--- src/rtl/rom_load_sequencer_if.sv ---
// rom_load_sequencer_if
// Bundles the HPS ioctl download stream and the ROM write / status outputs
// of the ROM load sequencer.
//   slave  : the sequencer (consumes ioctl_*, drives rom_*, core_rst, status)
//   master : the download source / status consumer
// Signals:
//   ioctl_download  high while a download is in progress
//   ioctl_wr        single-cycle byte-valid strobe
//   ioctl_addr      byte address of ioctl_dout
//   ioctl_dout      download byte
//   rom_we          one-hot region write strobe
//   rom_ad          region-local byte address
//   rom_dt          write data
//   core_rst        reset to the game core
//   load_ok         last download completed with correct size and order
//   load_err        last download had a size, order or overflow error
//   csum            16-bit byte-sum of accepted bytes
interface rom_load_sequencer_if;
  logic        ioctl_download;
  logic        ioctl_wr;
  logic [24:0] ioctl_addr;
  logic [7:0]  ioctl_dout;
  logic [3:0]  rom_we;
  logic [16:0] rom_ad;
  logic [7:0]  rom_dt;
  logic        core_rst;
  logic        load_ok;
  logic        load_err;
  logic [15:0] csum;

  modport slave (
    input  ioctl_download, ioctl_wr, ioctl_addr, ioctl_dout,
    output rom_we, rom_ad, rom_dt, core_rst, load_ok, load_err, csum
  );

  modport master (
    output ioctl_download, ioctl_wr, ioctl_addr, ioctl_dout,
    input  rom_we, rom_ad, rom_dt, core_rst, load_ok, load_err, csum
  );
endinterface

--- src/rtl/rom_load_sequencer.sv ---
// rom_load_sequencer
// Steers downloaded ioctl bytes into four ROM regions (main, sub, sound,
// graphics) with a one-hot strobe and region-local address, keeps the game
// core in reset during the download plus HOLD_CYC settle cycles, and reports
// completion / error status and a running 16-bit byte-sum checksum.
// Ports:
//   clk_sys  system clock
//   RESET    asynchronous active-high reset
//   bus      rom_load_sequencer_if.slave (ioctl inputs, ROM/status outputs)
module rom_load_sequencer #(
  parameter logic [23:0] R0_END   = 24'h006000,
  parameter logic [23:0] R1_END   = 24'h00C000,
  parameter logic [23:0] R2_END   = 24'h00E000,
  parameter logic [23:0] R3_END   = 24'h016000,
  parameter int unsigned HOLD_CYC = 1024
) (
  input  logic                 clk_sys,
  input  logic                 RESET,
  rom_load_sequencer_if.slave  bus
);

  typedef enum logic [2:0] {
    IDLE  = 3'd0,
    LOAD  = 3'd1,
    CHECK = 3'd2,
    HOLD  = 3'd3,
    RUN   = 3'd4
  } state_t;

  localparam logic [24:0] R0_END_W = {1'b0, R0_END};
  localparam logic [24:0] R1_END_W = {1'b0, R1_END};
  localparam logic [24:0] R2_END_W = {1'b0, R2_END};
  localparam logic [24:0] R3_END_W = {1'b0, R3_END};
  localparam logic [15:0] HOLD_W   = 16'(HOLD_CYC);

  state_t      state_q, state_d;
  logic [3:0]  rom_we_q, rom_we_d;
  logic [16:0] rom_ad_q, rom_ad_d;
  logic [7:0]  rom_dt_q, rom_dt_d;
  logic        core_rst_q, core_rst_d;
  logic        load_ok_q, load_ok_d;
  logic        load_err_q, load_err_d;
  logic [15:0] csum_q, csum_d;
  logic [24:0] cnt_q, cnt_d;
  logic [15:0] hold_q, hold_d;

  logic [3:0]  reg_we_s;
  logic [24:0] base_s;
  logic        in_rng_s;
  logic        final_err_s;
  logic        load_entry_s;

  // Region decode of the incoming byte address: strobe, region base, in-range flag
  always_comb begin
    reg_we_s = 4'b0000;
    base_s   = 25'd0;
    in_rng_s = 1'b0;
    if (bus.ioctl_addr < R0_END_W) begin
      reg_we_s = 4'b0001;
      base_s   = 25'd0;
      in_rng_s = 1'b1;
    end else if (bus.ioctl_addr < R1_END_W) begin
      reg_we_s = 4'b0010;
      base_s   = R0_END_W;
      in_rng_s = 1'b1;
    end else if (bus.ioctl_addr < R2_END_W) begin
      reg_we_s = 4'b0100;
      base_s   = R1_END_W;
      in_rng_s = 1'b1;
    end else if (bus.ioctl_addr < R3_END_W) begin
      reg_we_s = 4'b1000;
      base_s   = R2_END_W;
      in_rng_s = 1'b1;
    end else begin
      reg_we_s = 4'b0000;
      base_s   = 25'd0;
      in_rng_s = 1'b0;
    end
  end

  // Final error verdict evaluated in CHECK: sticky errors or wrong image size
  always_comb begin
    final_err_s = load_err_q | (cnt_q != R3_END_W);
  end

  // State register
  always_ff @(posedge clk_sys or posedge RESET) begin
    if (RESET) begin
      state_q <= IDLE;
    end else begin
      state_q <= state_d;
    end
  end

  // Next-state logic
  always_comb begin
    state_d = state_q;
    case (state_q)
      IDLE: begin
        if (bus.ioctl_download) state_d = LOAD;
        else                    state_d = IDLE;
      end
      LOAD: begin
        if (bus.ioctl_download) state_d = LOAD;
        else                    state_d = CHECK;
      end
      CHECK: begin
        state_d = HOLD;
      end
      HOLD: begin
        // hold_q of 1 means this cycle's decrement reaches zero
        if (bus.ioctl_download)    state_d = LOAD;
        else if (hold_q <= 16'd1)  state_d = RUN;
        else                       state_d = HOLD;
      end
      RUN: begin
        if (bus.ioctl_download) state_d = LOAD;
        else                    state_d = RUN;
      end
      default: begin
        state_d = IDLE;
      end
    endcase
  end

  // Output / datapath next-state logic
  always_comb begin
    load_entry_s = (state_q != LOAD) && (state_d == LOAD);
    rom_we_d     = 4'b0000;
    rom_ad_d     = rom_ad_q;
    rom_dt_d     = rom_dt_q;
    load_ok_d    = load_ok_q;
    load_err_d   = load_err_q;
    csum_d       = csum_q;
    cnt_d        = cnt_q;
    hold_d       = hold_q;
    // core_rst is registered from the next state so it drops only on RUN entry
    core_rst_d   = (state_d != RUN);
    if (load_entry_s) begin
      cnt_d      = 25'd0;
      csum_d     = 16'd0;
      load_ok_d  = 1'b0;
      load_err_d = 1'b0;
    end else begin
      case (state_q)
        LOAD: begin
          // A strobe on the same cycle download falls is still processed here
          if (bus.ioctl_wr) begin
            cnt_d    = cnt_q + 25'd1;
            rom_dt_d = bus.ioctl_dout;
            if (bus.ioctl_addr != cnt_q) begin
              load_err_d = 1'b1;
            end else begin
              load_err_d = load_err_q;
            end
            if (in_rng_s) begin
              rom_we_d = reg_we_s;
              rom_ad_d = 17'(bus.ioctl_addr - base_s);
              csum_d   = csum_q + {8'h00, bus.ioctl_dout};
            end else begin
              load_err_d = 1'b1;
            end
          end else begin
            rom_we_d = 4'b0000;
          end
        end
        CHECK: begin
          load_err_d = final_err_s;
          load_ok_d  = ~final_err_s;
          hold_d     = HOLD_W;
        end
        HOLD: begin
          hold_d = hold_q - 16'd1;
        end
        default: begin
          hold_d = hold_q;
        end
      endcase
    end
  end

  // Datapath and output registers
  always_ff @(posedge clk_sys or posedge RESET) begin
    if (RESET) begin
      rom_we_q   <= 4'b0000;
      rom_ad_q   <= 17'd0;
      rom_dt_q   <= 8'h00;
      core_rst_q <= 1'b1;
      load_ok_q  <= 1'b0;
      load_err_q <= 1'b0;
      csum_q     <= 16'd0;
      cnt_q      <= 25'd0;
      hold_q     <= 16'd0;
    end else begin
      rom_we_q   <= rom_we_d;
      rom_ad_q   <= rom_ad_d;
      rom_dt_q   <= rom_dt_d;
      core_rst_q <= core_rst_d;
      load_ok_q  <= load_ok_d;
      load_err_q <= load_err_d;
      csum_q     <= csum_d;
      cnt_q      <= cnt_d;
      hold_q     <= hold_d;
    end
  end

  assign bus.rom_we   = rom_we_q;
  assign bus.rom_ad   = rom_ad_q;
  assign bus.rom_dt   = rom_dt_q;
  assign bus.core_rst = core_rst_q;
  assign bus.load_ok  = load_ok_q;
  assign bus.load_err = load_err_q;
  assign bus.csum     = csum_q;

endmodule

--- src/flat_wrapper.sv ---
// flat-port wrapper written by rule: the top's interface ports become plain ports
module rom_load_sequencer_flat 
#(
  parameter logic [23:0] R0_END   = 24'h006000,
  parameter logic [23:0] R1_END   = 24'h00C000,
  parameter logic [23:0] R2_END   = 24'h00E000,
  parameter logic [23:0] R3_END   = 24'h016000,
  parameter int unsigned HOLD_CYC = 1024
)
  (clk_sys, RESET, bus_ioctl_download, bus_ioctl_wr, bus_ioctl_addr, bus_ioctl_dout, bus_rom_we, bus_rom_ad, bus_rom_dt, bus_core_rst, bus_load_ok, bus_load_err, bus_csum);
  rom_load_sequencer_if bus_i ();
  input  logic clk_sys;
  input  logic RESET;
  input wire logic [$bits(bus_i.ioctl_download)-1:0] bus_ioctl_download;
  input wire logic [$bits(bus_i.ioctl_wr)-1:0] bus_ioctl_wr;
  input wire logic [$bits(bus_i.ioctl_addr)-1:0] bus_ioctl_addr;
  input wire logic [$bits(bus_i.ioctl_dout)-1:0] bus_ioctl_dout;
  output wire logic [$bits(bus_i.rom_we)-1:0] bus_rom_we;
  output wire logic [$bits(bus_i.rom_ad)-1:0] bus_rom_ad;
  output wire logic [$bits(bus_i.rom_dt)-1:0] bus_rom_dt;
  output wire logic [$bits(bus_i.core_rst)-1:0] bus_core_rst;
  output wire logic [$bits(bus_i.load_ok)-1:0] bus_load_ok;
  output wire logic [$bits(bus_i.load_err)-1:0] bus_load_err;
  output wire logic [$bits(bus_i.csum)-1:0] bus_csum;
  assign bus_i.ioctl_download = bus_ioctl_download;
  assign bus_i.ioctl_wr = bus_ioctl_wr;
  assign bus_i.ioctl_addr = bus_ioctl_addr;
  assign bus_i.ioctl_dout = bus_ioctl_dout;
  assign bus_rom_we = bus_i.rom_we;
  assign bus_rom_ad = bus_i.rom_ad;
  assign bus_rom_dt = bus_i.rom_dt;
  assign bus_core_rst = bus_i.core_rst;
  assign bus_load_ok = bus_i.load_ok;
  assign bus_load_err = bus_i.load_err;
  assign bus_csum = bus_i.csum;
  rom_load_sequencer #(.R0_END(R0_END), .R1_END(R1_END), .R2_END(R2_END), .R3_END(R3_END), .HOLD_CYC(HOLD_CYC)) u_core (.clk_sys(clk_sys), .RESET(RESET), .bus(bus_i));
endmodule
--- config.mk ---
export PLATFORM = ihp-sg13g2
export DESIGN_NAME = rom_load_sequencer_flat
export DESIGN_NICKNAME = d
export VERILOG_FILES = /design/src/rtl/rom_load_sequencer_if.sv /design/src/rtl/rom_load_sequencer.sv /design/src/flat_wrapper.sv
export SDC_FILE = /design/constraint.sdc
export NUM_CORES = 1
export LEC_CHECK = 0
export BUFFER_PORTS_ARGS = -buffer_cell sg13g2_buf_4
export CAP_MARGIN = 20
export CORE_MARGIN = 22
export CORE_UTILIZATION = 50
export CTS_CLUSTER_DIAMETER = 40
export DETAILED_ROUTE_END_ITERATION = 8
export GPL_TIMING_DRIVEN = 0
export PLACE_DENSITY_LB_ADDON = 0.1
export SLEW_MARGIN = 5
export SYNTH_ARGS = -nofsm -noshare
export SYNTH_HDL_FRONTEND = slang
export SYNTH_SLANG_ARGS = --single-unit
--- constraint.sdc ---
create_clock -name clk_sys -period 5.63 [get_ports clk_sys]
set_input_delay 1.126 -clock clk_sys [delete_from_list [all_inputs] [get_ports clk_sys]]
set_output_delay 1.126 -clock clk_sys [all_outputs]
set_load 0.01 [all_outputs]
; ---- After elaboration in Yosys (flattened, before gate mapping)
; Cells that the tools add are included.
[word_totals]
regBits = 92
elab_cells = 84
output_inout_bits = 48
latch_bits = 0
input_bits = 37
n_memories = 0
ramBits = 0
romBits = 0
[classes]
n_div = 0
muxes = 37
n_addsub = 4
bitwise_logic = 3
n_reduce_logical = 14
n_eq_ne = 11
shifts = 0
order_cmp = 5
n_mul = 0
[op_table]
columns = op, n
row1 = 16-bit two-way mux, 6
row2 = 25-bit two-way mux, 3
row3 = "25-bit by 16-bit less-than comparator with 1-bit output, second input constant", 2
row4 = 17-bit two-way mux, 2
row5 = 4-bit two-way mux, 8
row6 = 16-bit case mux with 2 select lines, 1
row7 = "25-bit by 1-bit adder with 25-bit output, second input constant", 1
row8 = "25-bit by 15-bit less-than comparator with 1-bit output, second input constant", 1
row9 = "25-bit by 17-bit less-than comparator with 1-bit output, second input constant", 1
row10 = "25-bit by 17-bit != test with 1-bit output, second input constant", 1
row11 = 25-bit != test, 1
row12 = 17-bit subtractor, 1
row13 = 16-bit by 8-bit adder with 16-bit output, 1
row14 = "16-bit by 1-bit less-or-equal comparator with 1-bit output, second input constant", 1
row15 = "16-bit by 1-bit subtractor with 16-bit output, second input constant", 1
row16 = 3-bit case mux with 5 select lines, 1
row17 = 1-bit two-way mux, 11
row18 = 2-bit nonzero test, 5
row19 = 3-bit two-way mux, 3
row20 = 3-bit AND reduction, 3
row21 = "3-bit by 1-bit equality test with 1-bit output, second input constant", 2
row22 = "3-bit by 2-bit equality test with 1-bit output, second input constant", 2
row23 = "4-bit != test, second input constant", 1
row24 = 2-bit AND reduction, 2
row25 = 12 further kinds, 13

; ---- Longest topological paths before layout
; Gate-level depths: netlist of the first run.
[depth]
word_depth = 9
mapped_depth = 10
mapped_depth_nobuf = 7

; ---- Worst setup path before layout of the first run
; OpenSTA, ideal clock, no wires.
[synth_path]
path_type = input to register
start = input bus_ioctl_addr[14]
end = register u_core.csum_q[14] (netlist: u_core.bus.csum[14])
path_slack_ns = 3.321
setup_ns = 0.117
arrival_time_ns = 2.192
path_stages = 9
cell_sequence = buf_2 and2_1 o21ai_1 nand3_1 nor3_1 o21ai_1 buf_2 or4_1 nand2_1
[synth_via]
elab_chain_len = 7
word_cells_on_any_way = 10
cone_classes = order compare: 4 / mux: 4 / reduce/logical: 2
[synth_rtl]
columns = element, line_no
row1 = "start, declared", flat_wrapper.sv:16  ; input wire logic [$bits(bus_i.ioctl_addr)-1:0] bus_ioctl_addr;
row2 = 25-bit by 17-bit less-than comparator with 1-bit output, rom_load_sequencer.sv:70  ; end else if (bus.ioctl_addr < R3_END_W) begin
row3 = 1-bit two-way mux, rom_load_sequencer.sv:70
row4 = 1-bit two-way mux, rom_load_sequencer.sv:66  ; end else if (bus.ioctl_addr < R2_END_W) begin
row5 = 1-bit two-way mux, rom_load_sequencer.sv:62  ; end else if (bus.ioctl_addr < R1_END_W) begin
row6 = 1-bit two-way mux *, rom_load_sequencer.sv:58  ; if (bus.ioctl_addr < R0_END_W) begin
row7 = 2-bit nonzero test (no source line) *, --
row8 = 3-bit AND reduction (no source line) *, --
row9 = "end signal, assigned", rom_load_sequencer.sv:201  ; csum_q <= csum_d;
row10 = "end, declared", rom_load_sequencer.sv:43  ; logic [15:0] csum_q, csum_d;
; Mark *: on every way between the ends. The rest lies on a longest branch, timed or not.
; A chain may end at the register's enable or synchronous reset.

; ---- Final worst setup path of the first run
[layout_path]
start = input bus_ioctl_wr
end = register u_core.csum_q[15] (netlist: u_core.bus.csum[15])
[layout_via]
elab_chain_len = 2
[layout_rtl]
columns = element, line_no
row1 = "start, declared", flat_wrapper.sv:15  ; input wire logic [$bits(bus_i.ioctl_wr)-1:0] bus_ioctl_wr;
row2 = 2-bit nonzero test (no source line), --
row3 = 3-bit AND reduction (no source line), --
; No other way between the ends.

==> results of run 1 <==
cell usage in the layout (no fill, tap or decap):
master / count
a21o_1: 6
a21oi_1: 25
a21oi_2: 1
a221oi_1: 4
a22oi_1: 9
and2_1: 9
and3_1: 4
and4_1: 3
buf_1: 45
buf_2: 4
buf_4: 83
buf_8: 24
dfrbpq_1: 92
inv_1: 26
mux2_1: 20
nand2_1: 39
nand2b_1: 8
nand3_1: 15
nand3b_1: 5
nand4_1: 18
nor2_1: 59
nor2_2: 2
nor2b_1: 8
nor2b_2: 1
nor3_1: 15
nor3_2: 1
nor4_1: 15
nor4_2: 2
o21ai_1: 33
or3_1: 6
or4_1: 3
xnor2_1: 38
xor2_1: 27
power breakdown:
group          internal, mW  total, mW  switching, mW
Sequential            0.984       1.02         0.0382
Combinational         0.115      0.226          0.111
Clock                 0.217      0.381          0.164
how the worst max path moves through the flow:
stage,from,to,slack [ns],cells after the start
after detailed placement,bus_ioctl_addr[19],u_core.bus.csum[15],2.74,11
final,bus_ioctl_wr,u_core.bus.csum[15],3.11,11
after floorplan,RESET,u_core.bus.core_rst,2.71,1
after global routing,bus_ioctl_addr[19],u_core.bus.csum[15],3.01,11
after CTS,bus_ioctl_addr[19],u_core.bus.csum[15],3.09,11
after global placement,RESET,u_core.bus.rom_dt[5],2.03,2
layer usage:
layer | track usage [%] | part of all wire (%)
Metal4 | 0.07251 | 1.6
Metal5 | 0 | 0
Metal3 | 12.26 | 43
Metal2 | 20.55 | 55
metrics by stage:
stage          worst slack [ns]  util [%]
3_5_place_dp              2.745     58.43
5_1_grt                   3.006     60.76
6_report                  3.112     60.76
2_1_floorplan             2.708         -
4_1_cts                   3.088     60.76
3_3_place_gp              2.031     57.37
cell families (layout without fill, tap and decap cells):
kind of cell           count (synthesis)  in the layout  synth area share [%]
multiplexers                          20             20                 4.008
flip-flops                            92             92                 49.78
XOR/XNOR                              65             65                 10.42
buffers and inverters                 56            182                 5.812
AND/OR/NAND/NOR                      213            213                 21.44
AO/OA/AOI/OAI                         78             78                 8.534
area by class of cell:
class                      count  area, µm²  area share [%]
inverter                      22      119.8           1.108
timing repair buffer         105       1335           12.36
sequential                    92       4507           41.72
buffer                        34      406.4           3.762
clock buffer                  17      391.9           3.628
clock inverter                 4      21.77          0.2015
multi-input combinational    376       4021           37.22
flip-flops by register name (all words and copies together), names as in the netlist:
name / flops
u_core.bus.rom_ad: 17
u_core.bus.rom_we: 4
u_core.cnt_q: 25
u_core.bus.load_err: 1
u_core.state_q: 3
u_core.bus.csum: 16
u_core.bus.load_ok: 1
u_core.bus.core_rst: 1
u_core.bus.rom_dt: 8
u_core.hold_q: 16
critical path: cells and delay by family:
family                 cells  cell delay [ns]
AO/OA/AOI/OAI              1             0.14
buffers and inverters      5             0.63
AND/OR/NAND/NOR            5             0.86
==> flow_summary.toml, run 1 <==
[outcome]
status = "finished, violations left"
failed_checks = "max-fanout violations"

[detailed_routing]
drcViolationCount = 0
post_drt_via_cell_ratio = 6.192
metal4WireLength_um = 299
antenna_left = 0
dr_total_vias = 4025
drtPass1Iterations = 4
wl_mm = 18.36
wl_metal3_mm = 7.956
drt-metal2-wl_mm = 10.10
drt_iter0_markers = 158
routedWlPerCell_um = 28.24

[sta]
slew_headroom_pct = 85.28
hold_slack_ns = 0.2750
worst_pin_slew_ns = 0.3690
fin_crit_sh_pct = 44.73
hold_violations = 0
fmax_mhz = 397.1
drv_fanout = 1
finalSetupViolations = 0
skew_ns = 0.009418
setup_tns_ns = 0
slew_viol_final = 0
fin_crit_ns = 2.518
rsz0062_at_grt = "no"

[pwr]
pwr_density_cell_nw_per_um2 = 150.8
power.leakage_nw = 506.9
ir_drop_v = 0.001923
power_mw = 1.629

[layout]
area_growth_syn_to_layout_pct = 19.32
drive_gt1_share_pct = 18.15
fin_cells = 650
fillers = 916
diodes = 0
nets = 685
stdcell_area_um2 = 10800

[worst_setup_path]
reg2reg_depth = 11
rr_startpoint = "u_core.state_q[1]"
crit_required_ns = 5.85
worstSetupPathType = "primary input to register"
cp_slowest_cell = "nand3_1"
cp_data_arrival_time_ns = 2.74
reg2reg_slack_ns = 3.61
critical_path.max_stage_delay_ns = 0.31
path_cells = "buf_4, and3_1, buf_2, buf_1, nand3_1, nor3_1, o21ai_1, buf_2, buf_1, or4_1, nand2_1"
r2r-end = "u_core.bus.csum[15]"
worst-path-max-fanout = 8
end_kind = "register"
critical_path.startpoint_type = "primary input"

[min_path]
holdPathEnd = "u_core.bus.rom_ad[15]"
min-delay-start = "u_core.bus.rom_ad[15]"
min_path_type = "register to register"
hold_depth = 1

[synth]
ys_types = 33
ys_top_cells_by_count = "dfrbpq_1 (92), nor2_1 (59), nand2_1 (39)"
syn_nets = 561
synthesis.instances = 524
ys_ff_latch = 92
synth.most_common_cell = "dfrbpq_1"
synth-main-ff-cell = "dfrbpq_1"
ys_seq_area_share_pct = 49.78
syn_avg_cell_area_um2 = 17.28
synth_top_area_share_pct = 49.78
synthTopCellsByArea = "dfrbpq_1 (50%), xnor2_1 (6.1%), nor2_1 (4.7%), xor2_1 (4.3%), mux2_1 (4.0%)"
synth_area_um2 = 9054
synth_top_area_cell = "dfrbpq_1"
yosys_warnings = 1

[die]
die_w_um = 178.6
core_area_um2 = 17780
ios = 85
initial_core_util_pct = 50.92
taps = 0
die_h_um = 178.6
rows = 35
dieArea_um2 = 31890

[clocking]
clock_sinks = 92
clk_pin_slew_ns = 0.04
cts_resized = 0
cts-root-buf = "buf_4"
cts_tree = "built"
numCtsBuffers = 17
worstSkewPairLatency_ns = 0.34
postCtsSetupBuffers = 0
cts_hold_buf = 0
h-tree-depth = 4
clock_path_buffers = 2

[flow_run]
max-cap-violations = 0

[global_routing]
grt_pass1_vias = 4195
grt_overflow = 0
antenna_found_initial = 0
grt_usage_pct = 7.969
grt_max_degree = 17
grt_pass1_wl_mm = 28.59

[place]
dp_cells = 629
dpl_cell_area_um2 = 10390
gp_congestion = 0.5168
place_hpwl_mm = 14.67
portBuffers = 79
No activity file was read; power rests on OpenSTA's default activity.
==> inputs of run 2 (changes only) <==
- clock period: 5.63 -> 2.12 ns (I/O delays scaled with it)
==> run 2 against run 1 <==
The run still ends with max-fanout violations unresolved; register-to-register slack worse by 3.4 ns; hold slack got worse by 0.012 ns; setup slack got worse by 2.9 ns; total power rose to 2.7 times the previous value; clock skew down 0.0037 ns; via count up 1.9%; cell count rose by 0.46%; sequential share of layout area down 0.091 points; final area rose by 0.22%; first-iteration DRC count is 31% higher; combinational power rose to 2.7 times the previous value; count of clock-buffer cells in the layout unchanged; critical path type is now register to register; largest cell class unchanged.
==> flow_summary.toml, run 2 (synthesized netlist as in run 1, its figures left out) <==
[detailed_routing]
wl_mm = 18.58
dr_total_vias = 4101
drtPass1Iterations = 4
drt_iter0_markers = 207
post_drt_via_cell_ratio = 6.280
routedWlPerCell_um = 28.45
antenna_left = 0
drcViolationCount = 0

[pwr]
seq_power_share_pct = 62.7
ir_drop_v = 0.004192
p_sw_mw = 0.8328
pwr_density_cell_nw_per_um2 = 399.8
switching_share_pct = 19.24
intPower_mw = 3.495
clkPwrFrac_pct = 23.4
p_comb_share_pct = 13.9
power.leakage_nw = 503.8

[global_routing]
grt_overflow = 0
grt_pass1_vias = 4253
grt_max_degree = 17
grt_pass1_wl_mm = 29.06
grt_usage_pct = 8.101
antenna_found_initial = 0

[layout]
stdcell_area_um2 = 10830
nets = 688
diodes = 0
area_growth_syn_to_layout_pct = 19.58
drive_gt1_share_pct = 18.22
final_cell_mix = "dfrbpq_1 (92), buf_4 (83), nor2_1 (59), buf_1 (48), nand2_1 (39)"
largest-register = "u_core.cnt_q"
largest_register_ffs = 25
final_common_cell = "dfrbpq_1"

[die]
dieArea_um2 = 31890
die_h_um = 178.6
die_w_um = 178.6
taps = 0
initial_core_util_pct = 50.92
core_area_um2 = 17780
rows = 35
ios = 85

[worst_setup_path]
worst-path-max-fanout = 8
path_cells = "buf_8, nor2_2, and3_1, buf_2, buf_1, and3_1, buf_1, buf_1, buf_1, mux2_1"
cp_data_arrival_time_ns = 2.12
end_kind = "register"
path_common_cell = "buf_1"
worstSetupPathType = "register to register"
crit_required_ns = 2.34
critical_path.max_stage_delay_ns = 0.30
cp_slowest_cell = "buf_1"
critical_path.startpoint_type = "register"

[sta]
fin_crit_sh_pct = 89.88
hold_slack_ns = 0.2629
skew_ns = 0.005674
slew_viol_final = 0
fin_crit_ns = 1.906
rsz0062_at_grt = "no"
finalSetupViolations = 0
setup_ws_ns = 0.2145
slew_headroom_pct = 83.58
fmax_mhz = 524.8
hold_violations = 0
worst_pin_slew_ns = 0.4118
drv_fanout = 1

[place]
dpl_cell_area_um2 = 10400
portBuffers = 79
place_hpwl_mm = 14.76
gp_congestion = 0.5143
dp_worst_setup_slack_ns = -0.06994

[clocking]
clk_pin_slew_ns = 0.03
cts_tree = "built"
numCtsBuffers = 17
clock_path_buffers = 2
h-tree-depth = 4
cts-root-buf = "buf_4"
worstSkewPairLatency_ns = 0.34
clock_sinks = 92

[outcome]
failed_checks = "max-fanout violations"
status = "finished, violations left"

[flow_run]
max-cap-violations = 0

[min_path]
min_path_type = "primary input to register"
[run 2: cell count changes in the layout (fill, tap and decap cells not counted), sizes merged]
| cell | delta |
|---|---|
| buf | +3 |
[run 2: final cells by class]
type | instances | area [µm²]
fill | 927 | 6955
clock inverter | 4 | 21.77
buffer | 34 | 406.4
sequential | 92 | 4507
clock buffer | 17 | 391.9
timing repair buffer | 108 | 1357
multi-input combinational | 376 | 4021
inverter | 22 | 121.6
[run 2: what timing repair did]
item,CTS,global route
endpoints found under the setup margin,0,4
hold buffers,0,0
gates resized for setup,0,0
setup buffers,0,2
[run 2: worst paths after layout]
path                            cells after the start             startpoint                    end  slack, ns
worst min-delay path                                2     bus_ioctl_addr[13]   u_core.bus.rom_we[2]       0.26
max in group asynchronous                           5                  RESET    u_core.bus.csum[14]       1.07
worst max-delay path                               10      u_core.state_q[2]   u_core.bus.rom_ad[5]       0.21
worst max register to register                     10      u_core.state_q[2]   u_core.bus.rom_ad[5]       0.21
worst min register to register                      1  u_core.bus.rom_ad[16]  u_core.bus.rom_ad[16]       0.28
min in group asynchronous                           3                  RESET        u_core.cnt_q[4]       0.46
[run 2: power by group through the flow]
stage / combinational (mW) / sequential (mW) / clock [mW]
floorplan: 0.341 / 2.73 / 0
global route: 0.668 / 2.73 / 1.09
global placement: 0.569 / 2.74 / 0
CTS: 0.607 / 2.71 / 1.04
finish: 0.601 / 2.71 / 1.01
detailed placement: 0.607 / 2.74 / 0
[run 2: worst max-delay path, delay by kind of cell, from the launching register on]
kind	cells	cell delay [ns]
and+or+nand+nor	3	0.38
muxes	1	0.24
buffers and inverters	6	0.98
DFF	1	0.18
[run 2: through the flow]
| step | TNS, ns | util [%] | total power [mW] | instances |
|---|---|---|---|---|
| after floorplan | 0 | - | 3.075 | 524 |
| after global placement | 0 | 57.38 | 3.306 | 603 |
| after detailed placement | -0.2279 | 58.48 | 3.345 | 630 |
| after CTS | 0 | 60.81 | 4.359 | 651 |
| after global routing | 0 | 60.89 | 4.491 | 653 |
| final | 0 | 60.89 | 4.328 | 653 |
[run 2: metal layers]
metal   track usage, %  routed length [µm]  up-vias
Metal3           12.21                7958       85
Metal1               -                   -     2122
Metal2           21.17               10150     1890
Metal5         0.05604                  39        -
Metal4         0.04350                 432        4
==> inputs of run 3 (changes only) <==
- SETUP_SLACK_MARGIN: unset -> 0.3
==> run 3 against run 2 <==
The run still ends with max-fanout violations unresolved; global-route usage barely moved; critical path depth rose by 1; first-iteration DRC count fell by 0.97%; largest cell class unchanged; highest routed layer unchanged.
==> flow_summary.toml, run 3 (synthesized netlist as in run 1, its figures left out) <==
[place]
dpl_cell_area_um2 = 10400
place_hpwl_mm = 14.76
dp_cells = 630
portBuffers = 79
gp_congestion = 0.5143
dp_worst_setup_slack_ns = -0.06994

[clocking]
cts_hold_buf = 0
h-tree-depth = 4
clock_path_buffers = 2
worstSkewPairLatency_ns = 0.34
cts_tree = "built"
cts-root-buf = "buf_4"
clock_sinks = 92
numCtsBuffers = 17
clk_pin_slew_ns = 0.04

[global_routing]
grt_overflow = 0
grt_usage_pct = 8.123
grt_max_degree = 17
grt_pass1_wl_mm = 29.17
grt_pass1_vias = 4266
antenna_found_initial = 0

[worst_setup_path]
worst-path-max-fanout = 8
reg2reg_depth = 11
end_kind = "register"
r2r-end = "u_core.bus.csum[15]"
reg2reg_slack_ns = 0.41
crit_required_ns = 2.34
cp_data_arrival_time_ns = 1.93
worstSetupPathType = "register to register"
cp-startpoint = "u_core.state_q[1]"
path_common_cell = "buf_2"
rr_startpoint = "u_core.state_q[1]"
critical_path.max_stage_delay_ns = 0.23
cp_slowest_cell = "dfrbpq_1"
critical_path.startpoint_type = "register"
path_cells = "nor2_2, and3_1, buf_2, buf_4, nand3_1, nor3_2, o21ai_1, buf_2, buf_2, or4_1, nand2_1"
crit_end = "u_core.bus.csum[15]"

[die]
ios = 85
initial_core_util_pct = 50.92
taps = 0
die_h_um = 178.6
core_area_um2 = 17780
rows = 35
dieArea_um2 = 31890
die_w_um = 178.6

[detailed_routing]
drcViolationCount = 0
metal4WireLength_um = 461
drt_iter0_markers = 205
post_drt_via_cell_ratio = 6.255
wl_metal3_mm = 7.941
dr_total_vias = 4116
drtPass1Iterations = 4
wl_mm = 18.56
routedWlPerCell_um = 28.20
antenna_left = 0
drt-metal2-wl_mm = 10.10

[sta]
drv_fanout = 1
setup_ws_ns = 0.4114
worst_pin_slew_ns = 0.3995
hold_violations = 0
fmax_mhz = 585.3
setup_tns_ns = 0
fin_crit_ns = 1.709
slew_viol_final = 0
skew_ns = 0.005279
finalSetupViolations = 0
fin_crit_sh_pct = 80.59
slew_headroom_pct = 84.07
rsz0062_at_grt = "no"
hold_slack_ns = 0.2662

[layout]
fin_cells = 658
largest_register_ffs = 25
largest-register = "u_core.cnt_q"
diodes = 0
multi_input_area_um2 = 4032
final_common_cell = "dfrbpq_1"
nets = 693
final_cell_mix = "dfrbpq_1 (92), buf_4 (84), nor2_1 (59), buf_1 (48), nand2_1 (39)"
register_area_um2 = 4507
fillers = 922
drive_gt1_share_pct = 19.15
stdcell_area_um2 = 10900
post-route-util_pct = 61.32
area_growth_syn_to_layout_pct = 20.42

[pwr]
pwr_density_cell_nw_per_um2 = 396.9
power_mw = 4.328
ir_drop_v = 0.004203
power.leakage_nw = 500.5

[flow_run]
max-cap-violations = 0

[outcome]
status = "finished, violations left"
failed_checks = "max-fanout violations"

[min_path]
hold_depth = 2
min_path_type = "primary input to register"
run 3: cell count changes in the layout (fill, tap and decap cells not counted):
cell     delta
nor3_1      -1
nor2b_2     +1
nor2b_1     -1
buf_8       +1
nor3_2      +1
buf_4       +1
buf_2       +3
run 3: repair_timing:
action                                  in CTS  in global routing
setup buffers                                3                  4
endpoints found under the hold margin        0                  0
resized for setup                            2                  4
pin swaps                                    3                  2
endpoints found under the setup margin      14                 13
run 3: worst min-delay path by stage:
stage / end / startpoint / slack (ns)
global route: u_core.bus.rom_we[2] / bus_ioctl_addr[13] / 0.24
detailed placement: u_core.bus.rom_ad[16] / u_core.bus.rom_ad[16] / 0.27
finish: u_core.bus.rom_we[2] / bus_ioctl_addr[13] / 0.27
global placement: u_core.bus.rom_ad[15] / u_core.bus.rom_ad[15] / 0.27
CTS: u_core.bus.rom_we[2] / bus_ioctl_addr[13] / 0.25
floorplan: u_core.bus.rom_ad[15] / u_core.bus.rom_ad[15] / 0.28
run 3: critical path: cells and delay by family (launching register included):
kind | cells | cell delay, ns
AO/OA/AOI/OAI | 1 | 0.13
buffers and inverters | 4 | 0.45
flip-flops | 1 | 0.23
AND/OR/NAND/NOR | 6 | 0.80
run 3: area by class of cell:
cell class	instances	area share (%)
Clock inverter	4	0.1997
Multi-Input combinational cell	376	36.98
Buffer	34	3.728
Clock buffer	17	3.595
Inverter	22	1.115
Timing Repair Buffer	113	13.05
Sequential cell	92	41.34
run 3: power by group:
| part | total, mW | switching (mW) | internal (mW) |
|---|---|---|---|
| Clock | 1.01 | 0.434 | 0.575 |
| Sequential | 2.71 | 0.0999 | 2.61 |
| Combinational | 0.605 | 0.297 | 0.308 |
| Total | 4.33 | 0.830 | 3.50 |
run 3: layer usage:
| metal | share of wire, % | vias up | GRT usage (%) |
|---|---|---|---|
| Metal1 | - | 2134 | - |
| Metal3 | 43 | 83 | 12.24 |
| Metal2 | 54 | 1893 | 21.24 |
| Metal4 | 2.5 | 6 | 0.04350 |
| Metal5 | 0.29 | - | 0.05604 |
